<file path="src/rtl/weight_wr_bank_router.sv">
// Routes a flat weight write stream into four weight banks with bank-local addressing.
// Optional running checksum of accepted words is enabled by defining WEIGHT_CHECKSUM_EN.
module weight_wr_bank_router #(
  parameter int unsigned NUM_WEIGHTS     = 76323,
  parameter int unsigned BANK0_DEPTH     = 432,
  parameter int unsigned BANK1_DEPTH     = 18432,
  parameter int unsigned BANK2_DEPTH     = 36864,
  parameter int unsigned BANK_ADDR_WIDTH = 16
) (
  input  logic                       clk,
  input  logic                       rst_n,
  input  logic                       weight_wr_en,
  input  logic [31:0]                weight_wr_addr,
  input  logic [15:0]                weight_wr_data,
  input  logic                       load_clear,
  output logic [3:0]                 bank_wr_en,
  output logic [BANK_ADDR_WIDTH-1:0] bank_wr_addr,
  output logic [15:0]                bank_wr_data,
  output logic                       weights_loaded,
  output logic                       addr_err,
  output logic [31:0]                weight_checksum
);

  localparam longint BANK3_DEPTH = longint'(NUM_WEIGHTS) - longint'(BANK0_DEPTH)
                                   - longint'(BANK1_DEPTH) - longint'(BANK2_DEPTH);
  localparam longint ADDR_SPAN   = longint'(1) << BANK_ADDR_WIDTH;

  localparam logic [31:0] BASE1     = 32'(BANK0_DEPTH);
  localparam logic [31:0] BASE2     = 32'(BANK0_DEPTH + BANK1_DEPTH);
  localparam logic [31:0] BASE3     = 32'(BANK0_DEPTH + BANK1_DEPTH + BANK2_DEPTH);
  localparam logic [31:0] LIMIT     = 32'(NUM_WEIGHTS);
  // Upstream pads the weight stream up to the next multiple of four past NUM_WEIGHTS.
  localparam logic [31:0] PAD_LIMIT = 32'((NUM_WEIGHTS + 4) / 4 * 4);

  localparam int unsigned    CNT_W   = $clog2(NUM_WEIGHTS + 1);
  localparam logic [CNT_W-1:0] CNT_MAX = CNT_W'(NUM_WEIGHTS);

  if (BANK3_DEPTH <= 0 ||
      longint'(BANK0_DEPTH) > ADDR_SPAN || longint'(BANK1_DEPTH) > ADDR_SPAN ||
      longint'(BANK2_DEPTH) > ADDR_SPAN || BANK3_DEPTH > ADDR_SPAN) begin : g_bad_cfg
    $error("weight_wr_bank_router: invalid bank depth configuration");
  end

  logic [3:0]                 hit;
  logic [BANK_ADDR_WIDTH-1:0] local_addr;
  logic                       bad_addr;
  logic                       accept;

  logic [3:0]                 bank_wr_en_q;
  logic [BANK_ADDR_WIDTH-1:0] bank_wr_addr_q, bank_wr_addr_d;
  logic [15:0]                bank_wr_data_q, bank_wr_data_d;
  logic [CNT_W-1:0]           load_cnt_q, load_cnt_d, cnt_base;
  logic                       loaded_q, loaded_d;
  logic                       err_q, err_d;

  always_comb begin
    hit        = 4'b0000;
    local_addr = '0;
    bad_addr   = 1'b0;
    if (weight_wr_en) begin
      if (weight_wr_addr < BASE1) begin
        hit        = 4'b0001;
        local_addr = BANK_ADDR_WIDTH'(weight_wr_addr);
      end else if (weight_wr_addr < BASE2) begin
        hit        = 4'b0010;
        local_addr = BANK_ADDR_WIDTH'(weight_wr_addr - BASE1);
      end else if (weight_wr_addr < BASE3) begin
        hit        = 4'b0100;
        local_addr = BANK_ADDR_WIDTH'(weight_wr_addr - BASE2);
      end else if (weight_wr_addr < LIMIT) begin
        hit        = 4'b1000;
        local_addr = BANK_ADDR_WIDTH'(weight_wr_addr - BASE3);
      end else if (weight_wr_addr >= PAD_LIMIT) begin
        bad_addr = 1'b1;
      end
    end
  end

  assign accept = |hit;

  // Clear takes effect before the same-cycle write is counted.
  always_comb begin
    bank_wr_addr_d = bank_wr_addr_q;
    bank_wr_data_d = bank_wr_data_q;
    if (accept) begin
      bank_wr_addr_d = local_addr;
      bank_wr_data_d = weight_wr_data;
    end
    cnt_base   = load_clear ? '0 : load_cnt_q;
    load_cnt_d = cnt_base;
    if (accept && (cnt_base != CNT_MAX)) begin
      load_cnt_d = cnt_base + CNT_W'(1);
    end
    loaded_d = (load_clear ? 1'b0 : loaded_q) | (load_cnt_d == CNT_MAX);
    err_d    = (load_clear ? 1'b0 : err_q) | bad_addr;
  end

  always_ff @(posedge clk or negedge rst_n) begin
    if (!rst_n) begin
      bank_wr_en_q   <= 4'b0000;
      bank_wr_addr_q <= '0;
      bank_wr_data_q <= '0;
      load_cnt_q     <= '0;
      loaded_q       <= 1'b0;
      err_q          <= 1'b0;
    end else begin
      bank_wr_en_q   <= hit;
      bank_wr_addr_q <= bank_wr_addr_d;
      bank_wr_data_q <= bank_wr_data_d;
      load_cnt_q     <= load_cnt_d;
      loaded_q       <= loaded_d;
      err_q          <= err_d;
    end
  end

`ifdef WEIGHT_CHECKSUM_EN
  logic [31:0] cks_q, cks_d;

  always_comb begin
    cks_d = load_clear ? 32'h0 : cks_q;
    if (accept) begin
      cks_d = cks_d + {16'h0000, weight_wr_data};
    end
  end

  always_ff @(posedge clk or negedge rst_n) begin
    if (!rst_n) begin
      cks_q <= 32'h0;
    end else begin
      cks_q <= cks_d;
    end
  end

  assign weight_checksum = cks_q;
`else
  assign weight_checksum = 32'h0;
`endif

  assign bank_wr_en     = bank_wr_en_q;
  assign bank_wr_addr   = bank_wr_addr_q;
  assign bank_wr_data   = bank_wr_data_q;
  assign weights_loaded = loaded_q;
  assign addr_err       = err_q;

endmodule

</file>
<file path="config.mk">
export PLATFORM = asap7
export DESIGN_NAME = weight_wr_bank_router
export DESIGN_NICKNAME = d
export VERILOG_FILES = /design/src/rtl/weight_wr_bank_router.sv
export SDC_FILE = /design/constraint.sdc
export NUM_CORES = 1
export LEC_CHECK = 0
export BUFFER_PORTS_ARGS = -buffer_cell BUFx2_ASAP7_75t_R
export CORE_ASPECT_RATIO = 1.2
export CORE_MARGIN = 1
export CORE_UTILIZATION = 48
export CORNER = WC
export CTS_CLUSTER_DIAMETER = 15
export CTS_CLUSTER_SIZE = 12
export DETAILED_ROUTE_END_ITERATION = 8
export PLACE_DENSITY = 0.84
export SETUP_SLACK_MARGIN = 40.0
export SYNTH_ARGS = -nofsm -noshare
export SYNTH_HDL_FRONTEND = slang
export SYNTH_SLANG_ARGS = --single-unit
</file>
<file path="constraint.sdc">
# times in ps, capacitances in fF
create_clock -name clk -period 620 [get_ports clk]
set_input_delay 31 -clock clk [delete_from_list [all_inputs] [get_ports clk]]
set_output_delay 31 -clock clk [all_outputs]
set_load 1 [all_outputs]
</file>
; Yosys cells after proc, flatten, opt, wreduce, memory -nomap -nowiden
; Index checks and enable logic that the tools add are counted.
[totals]
ff_bits = 55
inputBits = 52
out_inout_bits = 70
[classes]
addsub = 4
n_lt_le_gt_ge = 5
n_eq_ne = 2
n_mux = 20
n_bitwise = 2
n_reduce_logical = 2
[ops]
columns = op, count
row1 = 2-to-1 mux 16 bit, 5
row2 = 2-to-1 mux 17 bit, 2
row3 = "greater-or-equal comparator 32 x 17 -> 1 bit, second input constant", 1
row4 = "less-than comparator 32 x 15 -> 1 bit, second input constant", 1
row5 = "less-than comparator 32 x 16 -> 1 bit, second input constant", 1
row6 = "less-than comparator 32 x 17 -> 1 bit, second input constant", 1
row7 = "less-than comparator 32 x 9 -> 1 bit, second input constant", 1
row8 = 2-to-1 mux 4 bit, 5
row9 = "adder 17 x 1 -> 17 bit, second input constant", 1
row10 = "equality test 17 bit, second input constant", 1
row11 = "!= test 17 bit, second input constant", 1
row12 = "subtractor 16 x 15 -> 16 bit, second input constant", 1
row13 = "subtractor 16 bit, second input constant", 1
row14 = "subtractor 16 x 9 -> 16 bit, second input constant", 1
row15 = 2-to-1 mux 1 bit, 8
row16 = OR reduction 4 bit, 1
row17 = OR 1 bit, 2
row18 = logical AND 1 bit, 1

; Depth between registers and ports, before layout
; Gate-level depths: netlist of the first run.
[logic_depth]
word_depth = 11
ltp_mapped = 12
mapped_depth_nobuf = 9

; Worst setup path before layout of the first run
; OpenSTA, ideal clock, no wires.
[synth_timing]
path_type = register to register
from = register load_cnt_q[0]
to = register loaded_q (netlist: weights_loaded)
arrival_time_ps = 632.0
required_ps = 587.0
path_slack_ps = -44.9
stages_incl_launch_ff = 11
synth_period_minus_slack_ps = 664.9
path_cell_list = DFFASRHQNx1 -> OR3x1 -> OR4x1 -> OR5x1 -> OR4x1 -> INVx1 -> AND2x2 -> OA211x2 -> AND5x1 -> AO32x1 -> BUFx3
[synth_via]
elab_chain_len = 6
elab_cells_between_ends = 7
[synth_lines]
columns = element, line_no
row1 = "start, declared", 52  ; logic [CNT_W-1:0] load_cnt_q, load_cnt_d, cnt_base;
row2 = "start signal, assigned", 110  ; load_cnt_q <= load_cnt_d;
row3 = 2-to-1 mux 17 bit *, 89  ; cnt_base = load_clear ? '0 : load_cnt_q;
row4 = "parallel branches: the longest is 2 deep, another holds adder 17 x 1 -> 17 bit", n/a
row5 = 2-to-1 mux 17 bit *, 91  ; if (accept && (cnt_base != CNT_MAX)) begin
row6 = equality test 17 bit *, 94  ; loaded_d = (load_clear ? 1'b0 : loaded_q) | (load_cnt_d == CNT_MAX);
row7 = OR 1 bit *, 94
row8 = net loaded_d, 53  ; logic loaded_q, loaded_d;
row9 = "end signal, assigned", 111  ; loaded_q <= loaded_d;
row10 = "end, declared", 53
; Mark *: on every way through the listed nets, which the timed path passes.
; A chain may end at the register's enable or synchronous reset.

; Final worst setup path of the first run
[layout_timing]
from = register load_cnt_q[1]
to = register loaded_q (netlist: weights_loaded)
[layout_via]
elab_chain_len = 6
elab_cells_between_ends = 7
[layout_lines]
columns = element, line_no
row1 = 2-to-1 mux 17 bit *, 89
row2 = "parallel branches: the longest is 2 deep, another holds adder 17 x 1 -> 17 bit", n/a
row3 = 2-to-1 mux 17 bit *, 91
row4 = net load_cnt_d[13], 52
row5 = equality test 17 bit *, 94
row6 = OR 1 bit *, 94
; Marks and branches as above.

==> summary.md, run 1 <==
| Metric | Value |
|---|---|
| Max cap viols | `0` |
| Synth warn | `1` |
| Final instance area | `64.7 sq um` |
| Core Rows | `41` |
| Root Driver | `BUFx4` |
| Vias in the first global route | `4025` |
| Worst Setup Slack, final | `26.4 ps` |
| Pin count of the biggest net entering global routing | `35` |
| CTS sink count | `55` |
| Fmax achieved | `1680 MHz` |
| Hold depth | `3` |
| Final setup vio count | `0` |
| Die H | `13.3 microns` |
| I/O pin count | `122` |
| Share of layout cells above drive strength 1 | `37.0%` |
| Routed wire length | `1.12 mm` |
| GPL Wtd Cong | `0.590` |
| Sequential Area | `20.8 sq um` |
| Leak Pwr | `706 nW` |
| Ys flop type | `DFFASRHQNx1` |
| Pwr Total | `0.116 mW` |
| Die area | `151 sq um` |
| Post-DP HPWL | `867 microns` |
| Antenna diodes | `0` |
| Fill cells | `549` |
| Area of the multi-input gates | `23.4 sq um` |
| CTS clk-pin slew, worst paths | `48 ps` |
| H-tree levels | `2` |
| Fin cells | `663` |
| Reg2Reg Setup Slack | `26 ps` |
| Nets | `632` |
| Max Fanout on Critical Path | `4` |
| Sequential fraction of the synthesis area | `41.0%` |
| Port Buf Inserts | `89` |
| Hold WS | `3.99 ps` |
| Routed wire per std cell | `1.68 microns` |
| Tcrit/Tclk final | `95.7%` |
| Area grow syn2layout | `27.4%` |
| Overflow after GRT | `0` |
| Util after Layout | `62.6%` |
| CP endpoint kind | `flop` |
| Drt via density | `6.36` |
| Max_slew headroom | `36.9%` |
| Pre-antenna DRT Iters | `4` |
| Vias | `4216` |
| FFs w/ async S/R, synth | `100%` |
| Clk Latency, worst-skew pair | `87 ps` |
| Post-route ant nets | `0` |
| RSZ-0062 raised after global routing | `true` |
| Setup CP Type | `reg2reg` |
| Outcome | `completed` |
| Skew final | `6.65 ps` |
| First-pass GRT wire length | `1.82 mm` |
| Num CTS Buffers | `5` |
| #FFs+latches synth | `55` |
| Critical path arrival | `655 ps` |
| CP required | `682 ps` |
| Syn Std Cell Area | `50.8 sq um` |
| Commonest cells after routing, fill and taps aside | `BUFx2, INVx1, DFFASRHQNx1, TIEHIx1, AO21x1` |
| Post-Synthesis Cells | `397` |
| VDD IR max | `1.02 mV` |
| Fin Setup TNS | `0 ps` |
| Pwr dens | `1790 nW/um^2` |
| Slew Limit Fails | `0` |
| Leading cell type in the layout, fill and taps excluded | `BUFx2` |
| CTS tree | `done` |
| Worst Reg-to-Reg Cells | `9` |
| Post-synthesis cell type count | `36` |
| # placed instances | `627` |
| Type of origin of the critical path | `flop` |
| Initial cell density of the core | `49.1%` |
| Worst Tran Pin Value | `202 ps` |
| DP Area | `61.5 sq um` |
| Max clock buf depth | `2` |
| GRT Overall Usage | `9.25%` |
| Hold Crit Class | `in2reg` |
| Period minus WS final | `594 ps` |
| Die X | `11.4 microns` |
| Hold Violations, Final | `0` |
| Synth Area per Inst | `0.128 sq um` |
| Dpl ws | `11.4 ps` |
| Initial DRC Count | `85` |
| Area of the core | `103 sq um` |
| DRC violations left | `0` |
[power by group]
| part | internal (mW) | switching [mW] |
|---|---|---|
| combinational | 0.00944 | 0.0125 |
| clock | 0.0188 | 0.0279 |
| sequential | 0.0462 | 0.0000363 |
[what timing repair did]
item | CTS | global route
setup buffers | 3 | 0
hold buffers | 24 | 0
endpoints found under the hold margin | 55 | 0
gates cloned | 1 | 0
pin swaps | 7 | 0
gates resized for setup | 1 | 1
endpoints found under the setup margin | 2 | 2
[layout make-up]
type	instances	area share, %
well taps	82	3.69
repair buffers	141	16.0
clock buffers	6	1.10
inverters	63	4.28
tie cells	87	5.88
clock inverters	2	0.676
multi-input cells	227	36.2
flip-flops and latches	55	32.2
[final timing paths]
check                                      from          endpoint
worst max register to register    load_cnt_q[1]    weights_loaded
worst min-delay path               weight_wr_en     bank_wr_en[3]
worst min register to register  bank_wr_addr[5]   bank_wr_addr[5]
worst max-delay path              load_cnt_q[1]    weights_loaded
max in group asynchronous                 rst_n  bank_wr_data[10]
min in group asynchronous                 rst_n   bank_wr_addr[1]
[cell families after synthesis]
| family | after synthesis | synth area share [%] |
|---|---|---|
| simple gates | 127 | 23.3 |
| buf+inv | 114 | 12.9 |
| compound gates | 82 | 17.2 |
| flops | 55 | 41.0 |
| xor+xnor | 17 | 5.36 |
| other cells | 2 | 0.172 |
[flip-flops by register name (all words and copies together), names as in the netlist]
signal          cells
bank_wr_en          4
addr_err            1
bank_wr_addr       16
bank_wr_data       16
weights_loaded      1
load_cnt_q         17
[critical path: stages, from the launching register on]
cell         delay [ps]
DFFASRHQNx1         105
OR3x1                53
OR4x1                58
OR5x1                75
OR4x1                75
INVx2                26
AO31x2               34
AND3x2               43
AND5x1               62
AO32x1               37
[synth_stat cells (4+ instances only)]
cell         count  share of area, %
XNOR2x2         14               4.4
INVx1           63               5.4
AO22x1           4               1.0
AND3x1          33               5.7
OA21x2          12               2.4
AO21x1          37               6.4
AO32x1           4              0.92
AOI21x1          5               1.1
OR3x1           15               2.6
NAND2x1         13               2.2
OA211x2          9               2.1
BUFx2           48               6.9
OR5x1            5               1.1
OR4x1           11               2.2
NOR2x1          17               2.9
DFFASRHQNx1     55                41
OR2x2           12               2.1
AND2x2          10               1.7
[layer usage]
metal / wire length [microns] / GRT usage [%]
M3: 576 / 19.7
M5: 65 / 3.82
M6: 0 / 0
M7: 0 / 0
M2: 345 / 18.9
M4: 129 / 2.79
(Power assumes the default switching activity.)
==> run 2: changes to the inputs <==
- CORE_UTILIZATION: 48 -> 57
- PLACE_DENSITY: 0.84 -> 0.92
- clock period: 620 -> 760 ps (I/O delays scaled with it)
==> run 2 against run 1 <==
  * Sequential share of layout area increased by 0.57 points
  * Global-route usage increased by 0.98 points
  * Largest power group is now sequential cells
  * Combinational power decreased by 14%
  * Critical endpoint unchanged
  * Utilization increased by 9.6 points
  * Wire length increased by 2.1%
==> summary.md, run 2 (same netlist as run 1, synthesis figures left out) <==
| Metric | Value |
|---|---|
| Outcome | `completed` |
| Fmax achieved | `1460 MHz (-13%)` |
| Tcrit/Tclk final | `90.0% (-5.8 points)` |
| Post-route ant nets | `0 (unchanged)` |
| Area of the core | `88.1 sq um (-15%)` |
| CTS sink count | `55 (unchanged)` |
| Skew final | `11.7 ps (+5.07 ps)` |
| Switching pwr | `0.0326 mW (-19%)` |
| Hold Violations, Final | `0 (unchanged)` |
| Max Fanout on Critical Path | `5 (+1)` |
| Die area | `131 sq um (-13%)` |
| Slew Limit Fails | `0 (unchanged)` |
| Vias in the first global route | `3887 (-3.4%)` |
| Pin count of the biggest net entering global routing | `37 (+5.7%)` |
| Dpl ws | `79.2 ps (+67.9 ps)` |
| Num CTS Buffers | `5 (unchanged)` |
| Type of origin of the critical path | `flop` |
| H-tree levels | `2 (unchanged)` |
| Initial cell density of the core | `57.7% (+8.5 points)` |
| CP endpoint kind | `flop` |
| Wire length on M2 | `326 microns (-5.5%)` |
| Core Rows | `38 (-7.3%)` |
| Seq pwr share | `42.1% (+2.0 points)` |
| Leading cell type in the layout, fill and taps excluded | `BUFx2` |
| DRC violations left | `0 (unchanged)` |
| Period minus WS final | `684 ps (+90.2 ps)` |
| Crit-path slowest cell | `DFFASRHQNx1` |
| Gr busiest metal | `M3` |
| M4 Use GR | `3.75% (+0.96 points)` |
| Routed wire per std cell | `1.76 microns (+4.4%)` |
| Max clock buf depth | `2 (unchanged)` |
| Area grow syn2layout | `25.2%` |
| CTS tree | `done` |
| VDD IR max | `0.735 mV (-28%)` |
| Initial DRC Count | `104 (+22%)` |
| First-pass GRT wire length | `1.75 mm (-4.0%)` |
| Commonest cells after routing, fill and taps aside | `BUFx2, INVx1, DFFASRHQNx1, TIEHIx1, AO21x1` |
| GRT Overall Usage | `10.2% (+0.98 points)` |
| Setup CP Type | `reg2reg` |
| Vias | `4175 (-0.97%)` |
| Crit-path cells | `OR3x1 -> OR4x1 -> OR5x1 -> OR4x1 -> INVx1 -> AND2x2 -> OA211x2 -> AND5x1 -> AO32x1` |
| CTS clk-pin slew, worst paths | `81 ps (+33 ps)` |
| M4 WL | `144 microns (+12%)` |
| Max cap viols | `0 (unchanged)` |
| Most common cell on crit path | `OR4x1` |
| Nets | `623 (-1.4%)` |
| Overflow after GRT | `0 (unchanged)` |
| CTS resizes | `0 (-1)` |
| CP max stage delay | `131 ps (+26 ps)` |
| Drt via density | `6.44 (+1.3%)` |
| Share of layout cells above drive strength 1 | `36.0% (-0.99 points)` |
| Hold Buf Count CTS | `23 (-4.2%)` |
| Largest Register | `load_cnt_q` |
| Routed wire length | `1.14 mm (+2.1%)` |
| Leak Pwr | `676 nW (-4.2%)` |
| Clock power share | `36.4% (-4.0 points)` |
| GR Util M2 | `19.4% (+0.55 points)` |
| RSZ-0062 raised after global routing | `false` |
| P_int | `0.0567 mW (-24%)` |
| Max_slew headroom | `25.8% (-11 points)` |
| Final setup vio count | `0 (unchanged)` |
| Fin Setup TNS | `0 ps (unchanged)` |
| Sw Ratio | `36.2% (+1.3 points)` |
| Sequential Area | `20.8 sq um (unchanged)` |
| Pre-antenna DRT Iters | `4 (unchanged)` |
| Worst path bufs/invs | `1 (unchanged)` |
| M3 Resource Use GR | `22.2% (+2.5 points)` |
| GPL Wtd Cong | `0.608 (+3.0%)` |
| I/O pin count | `122 (unchanged)` |
| Die X | `10.6 microns (-6.8%)` |
| Combinational Power Share | `21.4% (+1.9 points)` |
| Clk Latency, worst-skew pair | `92 ps (+5 ps)` |
| Family with the most delay on the worst path | `simple AND/OR/NAND/NOR gates` |
| CP required | `832 ps (+150 ps)` |
| Port Buf Inserts | `89 (unchanged)` |
| Postcts setup bufs | `0 (-3)` |
| Worst Setup Slack, final | `76.2 ps (+49.8 ps)` |
| Hold Crit Class | `in2async` |
| Pwr dens | `1410 nW/um^2 (-21%)` |
| Critical path arrival | `756 ps (+101 ps)` |
| Max FFs per register | `17 (unchanged)` |
| Antenna diodes | `0 (unchanged)` |
| Area of the multi-input gates | `23.3 sq um (-0.50%)` |
| WL M3 | `585 microns (+1.6%)` |
| Worst Tran Pin Value | `237 ps (+35.7 ps)` |
| Root Driver | `BUFx2` |
| Post-DP HPWL | `844 microns (-2.7%)` |
| Fill cells | `422 (-23%)` |
| Die H | `12.3 microns (-7.0%)` |
==> run 2: changes by cell type in the layout (fill, tap and decap cells not counted), sizes merged <==
cell   change
BUF        -8
AOI21      -1
==> run 2: final timing paths <==
check	from	cells past startpoint	slack, ps	end
setup / recovery	load_cnt_q[0]	9	76	weights_loaded
hold reg to reg	bank_wr_addr[5]	1	82	bank_wr_addr[5]
hold / removal	rst_n	2	3	load_cnt_q[5]
setup reg to reg	load_cnt_q[0]	9	76	weights_loaded
min in group clk	weight_wr_data[11]	4	7	bank_wr_data[11]
max in group asynchronous	rst_n	3	574	bank_wr_en[3]
==> run 2: per-layer routing <==
metal | vias to the layer above | share of wire (%)
M1 | 1554 | -
M2 | 2161 | 29
M3 | 368 | 51
M4 | 92 | 13
M5 | 0 | 7.2
M6 | 0 | 0
M7 | - | 0
==> run 2: layout make-up <==
cell class                      instances  area share [%]
Sequential cell                        55            32.8
Tie cell                               87            5.98
Clock inverter                          2           0.688
Timing Repair Buffer                  133            15.2
Inverter                               63            4.33
Clock buffer                            6           0.848
Multi-Input combinational cell        226            36.6
Tap cell                               76            3.48
==> run 2: through the flow <==
stage	total power [mW]	instance area, sq um	instances	hold WS [ps]	util, %
3_3_place_gp	0.0552	59.8	601	83.9	67.9
5_1_grt	0.0930	63.6	648	0.936	72.2
6_report	0.0899	63.6	648	2.89	72.2
2_1_floorplan	0.0514	54.5	482	9.75	-
3_5_place_dp	0.0554	59.8	601	85.0	67.9
4_1_cts	0.0885	62.4	632	0.816	70.9
==> run 2: power groups by stage <==
stage | Clock, mW | Sequential, mW | Combinational (mW)
5_1_grt | 0.0346 | 0.0379 | 0.0204
6_report | 0.0327 | 0.0379 | 0.0193
3_3_place_gp | 0 | 0.0392 | 0.0160
2_1_floorplan | 0 | 0.0392 | 0.0122
4_1_cts | 0.0329 | 0.0379 | 0.0178
3_5_place_dp | 0 | 0.0392 | 0.0162
==> run 3: changes to the inputs <==
- CORE_UTILIZATION: 57 -> 45
- PLACE_DENSITY: 0.92 -> 0.77
==> run 3 against run 2 <==
  * Utilization decreased by 15 points
  * Register-to-register slack worse by 6 ps
  * Clock skew is 4.7 ps lower
  * Die area grew 22%
  * Non-clock buffer count down 17
  * Worst hold slack better by 3.9 ps
  * Via count shrank 4.6%
  * Critical path depth stayed put
  * Wire length is 5.7% lower
  * Final cell count down 1.4%
  * Largest cell class unchanged
==> summary.md, run 3 (same netlist as run 1, synthesis figures left out) <==
| Metric | Value |
|---|---|
| Reg2Reg Setup Slack | `70 ps (-6 ps)` |
| Skew final | `6.97 ps (-4.75 ps)` |
| Largest Register | `load_cnt_q` |
| Hold Crit Class | `in2reg` |
| Combinational Power Share | `19.8% (-1.6 points)` |
| DRC violations left | `0 (unchanged)` |
| Final instance area | `62.5 sq um (-1.8%)` |
| CP endpoint kind | `flop` |
| Hold Buf Count CTS | `22 (-4.3%)` |
| I/O pin count | `122 (unchanged)` |
| Post-DP HPWL | `864 microns (+2.4%)` |
| RSZ-0062 raised after global routing | `false` |
| GPL Wtd Cong | `0.571 (-6.0%)` |
| Max_slew headroom | `30.7% (+4.9 points)` |
| Clock power share | `38.4% (+2.0 points)` |
| Share of layout cells above drive strength 1 | `34.1% (-2.0 points)` |
| Clk Latency, worst-skew pair | `87 ps (-5 ps)` |
| H-tree levels | `2 (unchanged)` |
| Vias in the first global route | `3864 (-0.59%)` |
| Fin Setup TNS | `0 ps (unchanged)` |
| First-pass GRT wire length | `1.76 mm (+0.97%)` |
| Pwr dens | `1450 nW/um^2 (+2.6%)` |
| Initial cell density of the core | `46.4% (-11 points)` |
| Area of the core | `110 sq um (+24%)` |
| Seq pwr share | `41.8% (-0.3 points)` |
| Max cap viols | `0 (unchanged)` |
| Most common cell on crit path | `OR4x1` |
| CTS resizes | `0 (unchanged)` |
| Antenna diodes | `0 (unchanged)` |
| Post-route ant nets | `0 (unchanged)` |
| Drt via density | `6.23 (-3.3%)` |
| Slew Limit Fails | `0 (unchanged)` |
| Routed wire per std cell | `1.68 microns (-4.4%)` |
| VDD IR max | `0.771 mV (+4.9%)` |
| Fmax achieved | `1450 MHz (-0.88%)` |
| Overflow after GRT | `0 (unchanged)` |
| P_int | `0.0569 mW (+0.41%)` |
| Critical path arrival | `749 ps (-7 ps)` |
| # placed instances | `609 (+1.3%)` |
| CP max stage delay | `122 ps (-9 ps)` |
| CTS tree | `done` |
| Pre-antenna DRT Iters | `4 (unchanged)` |
| CP required | `819 ps (-13 ps)` |
| Sw Ratio | `36.5% (+0.25 points)` |
| Final setup vio count | `0 (unchanged)` |
| Leading cell type in the layout, fill and taps excluded | `BUFx2` |
| Port Buf Inserts | `89 (unchanged)` |
| Pin count of the biggest net entering global routing | `32 (-14%)` |
| Max clock buf depth | `2 (unchanged)` |
| Crit-path cells | `OR3x1 -> OR4x1 -> OR5x1 -> OR4x1 -> INVx1 -> AND5x1 -> AO21x1 -> AND4x1 -> AO32x1` |
| Max Fanout on Critical Path | `5 (unchanged)` |
| CTS clk-pin slew, worst paths | `50 ps (-32 ps)` |
| DP Area | `60.0 sq um (+0.39%)` |
| Type of origin of the critical path | `flop` |
| Switching pwr | `0.0330 mW (+1.5%)` |
| Postcts setup bufs | `0 (unchanged)` |
| Max FFs per register | `17 (unchanged)` |
| Commonest cells after routing, fill and taps aside | `BUFx2, INVx1, DFFASRHQNx1, TIEHIx1, AO21x1` |
| Initial DRC Count | `158 (+52%)` |
| Outcome | `completed` |
| Setup CP Type | `reg2reg` |
| Die area | `160 sq um (+22%)` |
| Num CTS Buffers | `5 (unchanged)` |
| Pwr Total | `0.0906 mW (+0.78%)` |
| Worst Tran Pin Value | `222 ps (-15.6 ps)` |
| Tcrit/Tclk final | `90.8% (+0.80 points)` |
| Period minus WS final | `690 ps (+6.06 ps)` |
| Routed wire length | `1.07 mm (-5.7%)` |
| Die H | `13.6 microns (+11%)` |
| Root Driver | `BUFx4` |
| Nets | `606 (-2.7%)` |
| Crit-path slowest cell | `DFFASRHQNx1` |
| Core Rows | `42 (+11%)` |
| Fin cells | `639 (-1.4%)` |
| CTS sink count | `55 (unchanged)` |
| Die X | `11.7 microns (+10%)` |
| Leak Pwr | `662 nW (-2.1%)` |
| GRT Overall Usage | `8.44% (-1.8 points)` |
| Area grow syn2layout | `22.9%` |
| Hold WS | `6.75 ps (+3.86 ps)` |
| Hold Violations, Final | `0 (unchanged)` |
| Vias | `3982 (-4.6%)` |
==> run 3: layer usage <==
metal / vias up / wire, microns / GRT usage (%)
M6: 0 / 0 / 0
M7: - / 0 / 0
M5: 0 / 68 / 3.48
M3: 281 / 560 / 18.2
M4: 78 / 117 / 2.85
M1: 1520 / - / -
M2: 2103 / 327 / 16.6
==> run 3: cell type report <==
class | count | area (sq um)
multi-input cells | 226 | 23.3
fillers | 644 | 47.1
clock buffers | 5 | 0.510
tie cells | 87 | 3.81
flip-flops and latches | 55 | 20.8
inverters | 63 | 2.76
clock inverters | 3 | 0.335
well taps | 84 | 2.45
repair buffers | 116 | 8.46
==> run 3: power by group through the flow <==
stage / Combinational (mW) / Sequential [mW] / Clock, mW
5_1_grt: 0.0191 / 0.0379 / 0.0376
3_5_place_dp: 0.0162 / 0.0392 / 0
2_1_floorplan: 0.0122 / 0.0392 / 0
4_1_cts: 0.0178 / 0.0379 / 0.0353
3_3_place_gp: 0.0160 / 0.0392 / 0
6_report: 0.0179 / 0.0379 / 0.0348
==> run 3: stage by stage <==
step,util (%),setup WS (ps)
final,57.0,70.1
after global routing,57.0,56.8
after CTS,57.0,77.4
after detailed placement,54.8,78.6
after global placement,54.8,95.1
after floorplan,-,95.1
==> run 3: worst paths after layout <==
| check | start | to | depth (start not counted) |
|---|---|---|---|
| max in group asynchronous | rst_n | weights_loaded | 3 |
| min in group asynchronous | rst_n | bank_wr_addr[9] | 3 |
| hold reg to reg | bank_wr_addr[5] | bank_wr_addr[5] | 1 |
| setup reg to reg | load_cnt_q[0] | weights_loaded | 9 |
| setup / recovery | load_cnt_q[0] | weights_loaded | 9 |
| hold / removal | weight_wr_addr[5] | bank_wr_addr[5] | 4 |
==> run 3: critical path, delay by kind of cell, from the launching register on <==
kind	cells	cell delay, ps
DFF	1	122
buffers and inverters	1	35
and+or+nand+nor	6	434
AOI/OAI and AO/OA	2	69
